===== src/rtl/instruction_memory_loader_pkg.sv =====
// Shared constants and loader state encoding for the instruction memory loader.
// Imported by the top and the byte/word assembler.
package instruction_memory_loader_pkg;

    localparam int NB             = 32;
    localparam int NB_BYTE        = 8;
    localparam int BYTES_PER_WORD = NB / NB_BYTE;

    localparam logic [NB-1:0] HALT_INSTR = 32'hFFFF_FFFF;
    localparam logic [NB-1:0] NOP_INSTR  = 32'h0000_0000;

    typedef enum logic [1:0] {
        LD_IDLE    = 2'd0,
        LD_LOADING = 2'd1,
        LD_DONE    = 2'd2
    } ld_state_t;

endpackage


===== src/rtl/instruction_memory_loader_byte_word_assembler.sv =====
// Packs loader bytes MSB-first into words; o_word_valid pulses with the 4th byte of a word.
// o_word is combinational so the word can be written on the same edge that accepts its last byte.
module instruction_memory_loader_byte_word_assembler
    import instruction_memory_loader_pkg::*;
(
    input  logic               i_clock,
    input  logic               i_reset,
    input  logic               i_start,
    input  logic               i_shift,
    input  logic [NB_BYTE-1:0] i_byte,
    output logic [NB-1:0]      o_word,
    output logic               o_word_valid
);

    localparam int NB_HELD = NB - NB_BYTE;

    // Only the first three bytes need storage; the fourth arrives on i_byte.
    logic [NB_HELD-1:0] word_q;
    logic [1:0]         byte_cnt;

    always_ff @(posedge i_clock) begin
        if (!i_reset) begin
            word_q   <= '0;
            byte_cnt <= '0;
        end else if (i_start) begin
            // A byte arriving with start is byte 0 of the new program.
            word_q   <= i_shift ? NB_HELD'(i_byte) : '0;
            byte_cnt <= i_shift ? 2'd1 : 2'd0;
        end else if (i_shift) begin
            word_q   <= {word_q[NB_HELD-NB_BYTE-1:0], i_byte};
            byte_cnt <= byte_cnt + 2'd1;
        end
    end

    assign o_word       = {word_q, i_byte};
    assign o_word_valid = i_shift && !i_start && (byte_cnt == 2'(BYTES_PER_WORD - 1));

endmodule


===== src/rtl/instruction_memory_loader.sv =====
// Fetch-stage instruction memory: debug unit streams a program in byte by byte,
// then the pipeline reads words by PC byte address with one cycle of latency.
module instruction_memory_loader
    import instruction_memory_loader_pkg::*;
#(
    parameter int N_WORDS = 64,
    parameter int NB_ADDR = 6
) (
    input  logic               i_clock,
    input  logic               i_reset,
    input  logic               i_enable,
    input  logic [NB-1:0]      i_pc,
    input  logic               i_load_start,
    input  logic               i_load_valid,
    input  logic [NB_BYTE-1:0] i_load_byte,
    output logic [NB-1:0]      o_instruction,
    output logic               o_load_done,
    output logic [NB_ADDR:0]   o_load_count,
    output logic               o_halt_fetched,
    output logic [1:0]         o_dbg_state
);

    ld_state_t state, next_state;

    logic [NB_ADDR:0]   wr_ptr;
    logic [NB-1:0]      mem [N_WORDS];
    logic [NB-1:0]      asm_word;
    logic               asm_word_valid;
    logic               shift_en;
    logic               fetch;
    logic [NB-1:0]      rd_word;
    logic               last_word;
    logic               unused_pc_byte_sel;

    // Bytes are accepted only while loading, or alongside a start pulse.
    assign shift_en = i_load_valid && (i_load_start || (state == LD_LOADING));

    instruction_memory_loader_byte_word_assembler u_assembler (
        .i_clock      (i_clock),
        .i_reset      (i_reset),
        .i_start      (i_load_start),
        .i_shift      (shift_en),
        .i_byte       (i_load_byte),
        .o_word       (asm_word),
        .o_word_valid (asm_word_valid)
    );

    assign last_word = (asm_word == HALT_INSTR) ||
                       ((wr_ptr + 1'b1) == (NB_ADDR + 1)'(N_WORDS));

    always_comb begin
        next_state = state;
        if (i_load_start) begin
            next_state = LD_LOADING;
        end else begin
            case (state)
                LD_IDLE:    next_state = LD_IDLE;
                LD_LOADING: if (asm_word_valid && last_word) next_state = LD_DONE;
                LD_DONE:    next_state = LD_DONE;
                default:    next_state = LD_IDLE;
            endcase
        end
    end

    always_ff @(posedge i_clock) begin
        if (!i_reset) begin
            state <= LD_IDLE;
        end else begin
            state <= next_state;
        end
    end

    // Word-aligned fetch; addresses beyond the array read as NOP.
    assign fetch              = (state == LD_DONE) && i_enable;
    assign rd_word            = (i_pc[NB-1:NB_ADDR+2] != '0) ? NOP_INSTR
                                                             : mem[i_pc[NB_ADDR+1:2]];
    assign unused_pc_byte_sel = ^i_pc[1:0];

    always_ff @(posedge i_clock) begin
        if (!i_reset) begin
            wr_ptr         <= '0;
            o_load_done    <= 1'b0;
            o_instruction  <= '0;
            o_halt_fetched <= 1'b0;
        end else begin
            if (i_load_start) begin
                wr_ptr <= '0;
            end else if (asm_word_valid) begin
                wr_ptr <= wr_ptr + 1'b1;
            end

            o_load_done <= (next_state == LD_DONE);

            if (fetch) begin
                o_instruction <= rd_word;
            end

            if (i_load_start) begin
                o_halt_fetched <= 1'b0;
            end else if (fetch && (rd_word == HALT_INSTR)) begin
                o_halt_fetched <= 1'b1;
            end
        end
    end

    // Memory is deliberately not reset; wr_ptr never reaches N_WORDS while writing.
    always_ff @(posedge i_clock) begin
        if (asm_word_valid) begin
            mem[wr_ptr[NB_ADDR-1:0]] <= asm_word;
        end
    end

    assign o_load_count = wr_ptr;
    assign o_dbg_state  = state;

endmodule


===== config.mk =====
export PLATFORM = ihp-sg13g2
export DESIGN_NAME = instruction_memory_loader
export DESIGN_NICKNAME = d
export VERILOG_FILES = /design/src/rtl/instruction_memory_loader_pkg.sv /design/src/rtl/instruction_memory_loader_byte_word_assembler.sv /design/src/rtl/instruction_memory_loader.sv
export SDC_FILE = /design/constraint.sdc
export NUM_CORES = 2
export LEC_CHECK = 0
export ABC_CLOCK_PERIOD_IN_PS = 3570
export BUFFER_PORTS_ARGS = -buffer_cell sg13g2_buf_2
export CORE_ASPECT_RATIO = 1.25
export CORE_MARGIN = 20
export CORE_UTILIZATION = 55
export DETAILED_ROUTE_END_ITERATION = 16
export PLACE_DENSITY = 0.73
export SYNTH_ARGS = -nofsm -noshare
export SYNTH_HDL_FRONTEND = slang
export SYNTH_SLANG_ARGS = --single-unit
export TNS_END_PERCENT = 100

===== constraint.sdc =====
create_clock -name i_clock -period 3.57 [get_ports i_clock]
set_input_delay 0 -clock i_clock [delete_from_list [all_inputs] [get_ports i_clock]]
set_output_delay 0 -clock i_clock [all_outputs]
set_load 0.05 [all_outputs]

==> impl_metrics.ini <==
[outcome]
status = complete, but fails checks
violations = max-fanout violations

[critical_path]
rrSetupSlack_ns = 0.50
r2r.worst_path.cells = 8
cpMaxStageDelayCell = nand2_1
cp_top_family = simple AND/OR/NAND/NOR gates
max_stage_delay_ns = 0.71
cp.required_ns = 3.91
critPathArrivalTime_ns = 3.41
rr_startpoint = o_dbg_state[1]$_SDFF_PN0_
worst_setup_path_start_kind = flip-flop
end_kind = flip-flop
path_cells = nand2b_1, a21oi_2, buf_1, nand3_1, nor3_1, nand2_1, buf_2, mux2_1
path_buf_inv = 2
crit_fanout = 8
startpoint = o_dbg_state[1]$_SDFF_PN0_
critPathKind = flip-flop to flip-flop
rr_endpoint = mem[21][6]$_DFFE_PP_

[floorplan]
nWellTaps = 0
dieArea_mm2 = 0.378
fp.dieW_um = 554
core.rowCount = 169
core_mm2 = 0.328
io_pins = 88
start_util_pct = 55.4
die_h_um = 683

[routing]
drt_first_pass_iters = 5
vias_per_cell = 6.52
drt.antenna.violating_nets = 0
dr.first_iter.drc_count = 3943
wl_metal2_mm = 211
route.vias.total = 61200
wirelength_mm = 413
metal3_length_mm = 180
drc = 0
metal4_wirelength_mm = 20.0
post_drt_wl_per_cell_um = 44.0

[global_routing]
grt_pass1_vias = 63900
track_usage_pct = 13.7
grt-ovfl-total = 0
grt_max_degree = 17
antenna_found_initial = 11
grt_pass1_wl_mm = 578

[synthesis]
syn-cell-area_mm2 = 0.182
yosysWarningCount = 1
yosysTopAreaCellShare_pct = 57.0
synth_cells = 6509
yosysTopAreaCell = dfrbpq_1
ys_seq_area_share_pct = 57.0
synth_common_cells = 2155 x mux2_1, 2116 x dfrbpq_1, 492 x mux4_1
synth_seq_cells = 2116
yosys.cell_count.top_type = mux2_1
synthFlopType = dfrbpq_1
synth.area.top_cells = dfrbpq_1 57%, mux2_1 22%, mux4_1 10%, buf_8 1.8%, buf_4 1.6%
yosysUniqueCellTypes = 42
syn_area_per_cell_um2 = 27.9

[cts]
clock_sinks = 2116
cts_max_path_buffers = 4
htreeDepth = 6
root_buffer = buf_16
cts_resized = 0
clk_pin_slew_ns = 0.02
numCtsBuffers = 346
clock_latency_ns = 0.47
cts_tree = done

[hold_path]
whs_endpoint = u_assembler.word_q[6]$_SDFFE_PN0P_
hp-start = i_load_byte[6]
holdPathStages = 4
hold_class = input pin to flip-flop

[timing]
post-route-min-period_ns = 3.07
finalSetupTns_ns = 0
period_share_pct = 85.9
rsz0062_at_grt = no
setup_viol = 0
holdWs_ns = 0.212
maxSlewViolCount = 0
setup_slack_ns = 0.502
drv_fanout = 1
clock_skew_ns = 0.0164
fmax_ghz = 0.326
hold_viol_final = 0
relSlewSlack_pct = 52.1
tightest_slew_ns = 1.20

[power]
ir_drop_mv = 8.35
power_density_mw_per_mm2 = 267
leakage_nw = 8820
fin_total_pwr_w = 0.0567

[placed_design]
dp_slack_ns = 0.435
gp_congestion = 0.497
port_buffers = 85
hpwl_mm = 314

[cells_and_area]
area_growth_syn_to_layout_pct = 16.7
nNetsFinal = 9393
final_core_util_pct = 64.6
nFillCells = 14200
drive_gt1_share_pct = 7.25

[job]
max-cap-violations = 0
layout by cell type (no fill, tap or decap), types with 2 or more instances in the layout:
master,netlist,routed
a221oi_1,43,43
dfrbpq_1,2116,2116
mux4_1,492,492
buf_2,91,248
buf_4,197,27
or4_1,8,8
nor2b_1,17,17
mux2_1,2155,2155
buf_8,136,5
or2_1,11,11
nor3_1,29,29
nand2_2,4,4
inv_4,2,3
buf_1,305,852
nor2_1,116,116
nand2b_2,3,3
tiehi,1,2116
nor3_2,4,4
nand2_1,150,150
inv_1,20,20
nor2_2,7,7
inv_2,2,2
or3_1,4,4
nand2b_1,81,81
a21o_1,21,21
and3_1,2,2
dlygate4sd3_1,0,19
o21ai_1,111,111
and2_1,30,30
nand3_1,41,41
buf_16,46,373
xnor2_1,4,4
a22oi_1,120,120
nor4_1,17,17
nand4_1,22,22
xor2_1,5,5
a21oi_1,90,90
kinds of logic after synthesis:
logic type / share of synthesized area, %
other: 0.00399
and+or+nand+nor: 2.61
xor gates and xnor gates: 0.0719
muxes: 31.8
buffers and inverters: 6.24
DFF: 57.0
AOI/OAI and AO/OA: 2.22
through the flow:
step	area, um2	instances
6_report	212000	9375
5_1_grt	212000	9374
4_1_cts	212000	9374
3_5_place_dp	195000	8981
3_3_place_gp	195000	8981
2_1_floorplan	197000	8624
tightest hold or removal path, delay by kind of cell:
family	cells	cell delay (ns)
buffers and inverters	2	0.51
AOI/OAI and AO/OA	1	0.05
and+or+nand+nor	1	0.06
sequential cells by signal, summed over array words and instances (netlist names):
signal,flops
o_dbg_state,2
o_load_count,7
u_assembler.word_q,24
u_assembler.byte_cnt,2
o_halt_fetched,1
o_instruction,32
mem,2048
how the worst max path moves through the flow:
| stage | to | slack, ns | cells after the start |
|---|---|---|---|
| after floorplan | mem[62][10]$_DFFE_PP_ | 1.76 | 14 |
| after global placement | o_halt_fetched$_SDFFE_PP0P_ | 0.42 | 14 |
| after detailed placement | o_halt_fetched$_SDFFE_PP0P_ | 0.43 | 12 |
| after CTS | mem[17][7]$_DFFE_PP_ | 0.48 | 8 |
| after global routing | mem[17][7]$_DFFE_PP_ | 0.27 | 8 |
| final | mem[21][6]$_DFFE_PP_ | 0.50 | 8 |
area by class of cell:
type / instances / area (um2) / share of cell area, %
multi-input cells: 3593 / 66800 / 31.5
diodes: 1 / 5.44 / 0.00257
clock buffers: 373 / 16900 / 7.98
repair buffers: 1151 / 9250 / 4.36
tie cells: 2116 / 15400 / 7.24
flip-flops and latches: 2116 / 104000 / 48.9
inverters: 24 / 145 / 0.0684
clock inverters: 1 / 10.9 / 0.00513
layer usage:
metal	vias to the layer above	share of wire, %	global-route usage [%]
Metal5	-	0.25	0.0903
Metal4	48	4.8	1.10
Metal3	1758	44	21.8
Metal2	29700	51	33.0
Metal1	29700	-	-
timing repair:
item | CTS | global route
hold endpoints to repair | 170 | 0
hold buffers | 19 | 0
endpoints found under the setup margin | 0 | 0
setup buffers | 0 | 0
report_power, final:
part	internal, W	switching, W
sequential	0.0321	0.0000108
combinational	0.000764	0.00107
clock	0.0152	0.00750
total	0.0481	0.00858
Power figures use the tool's default switching activity.
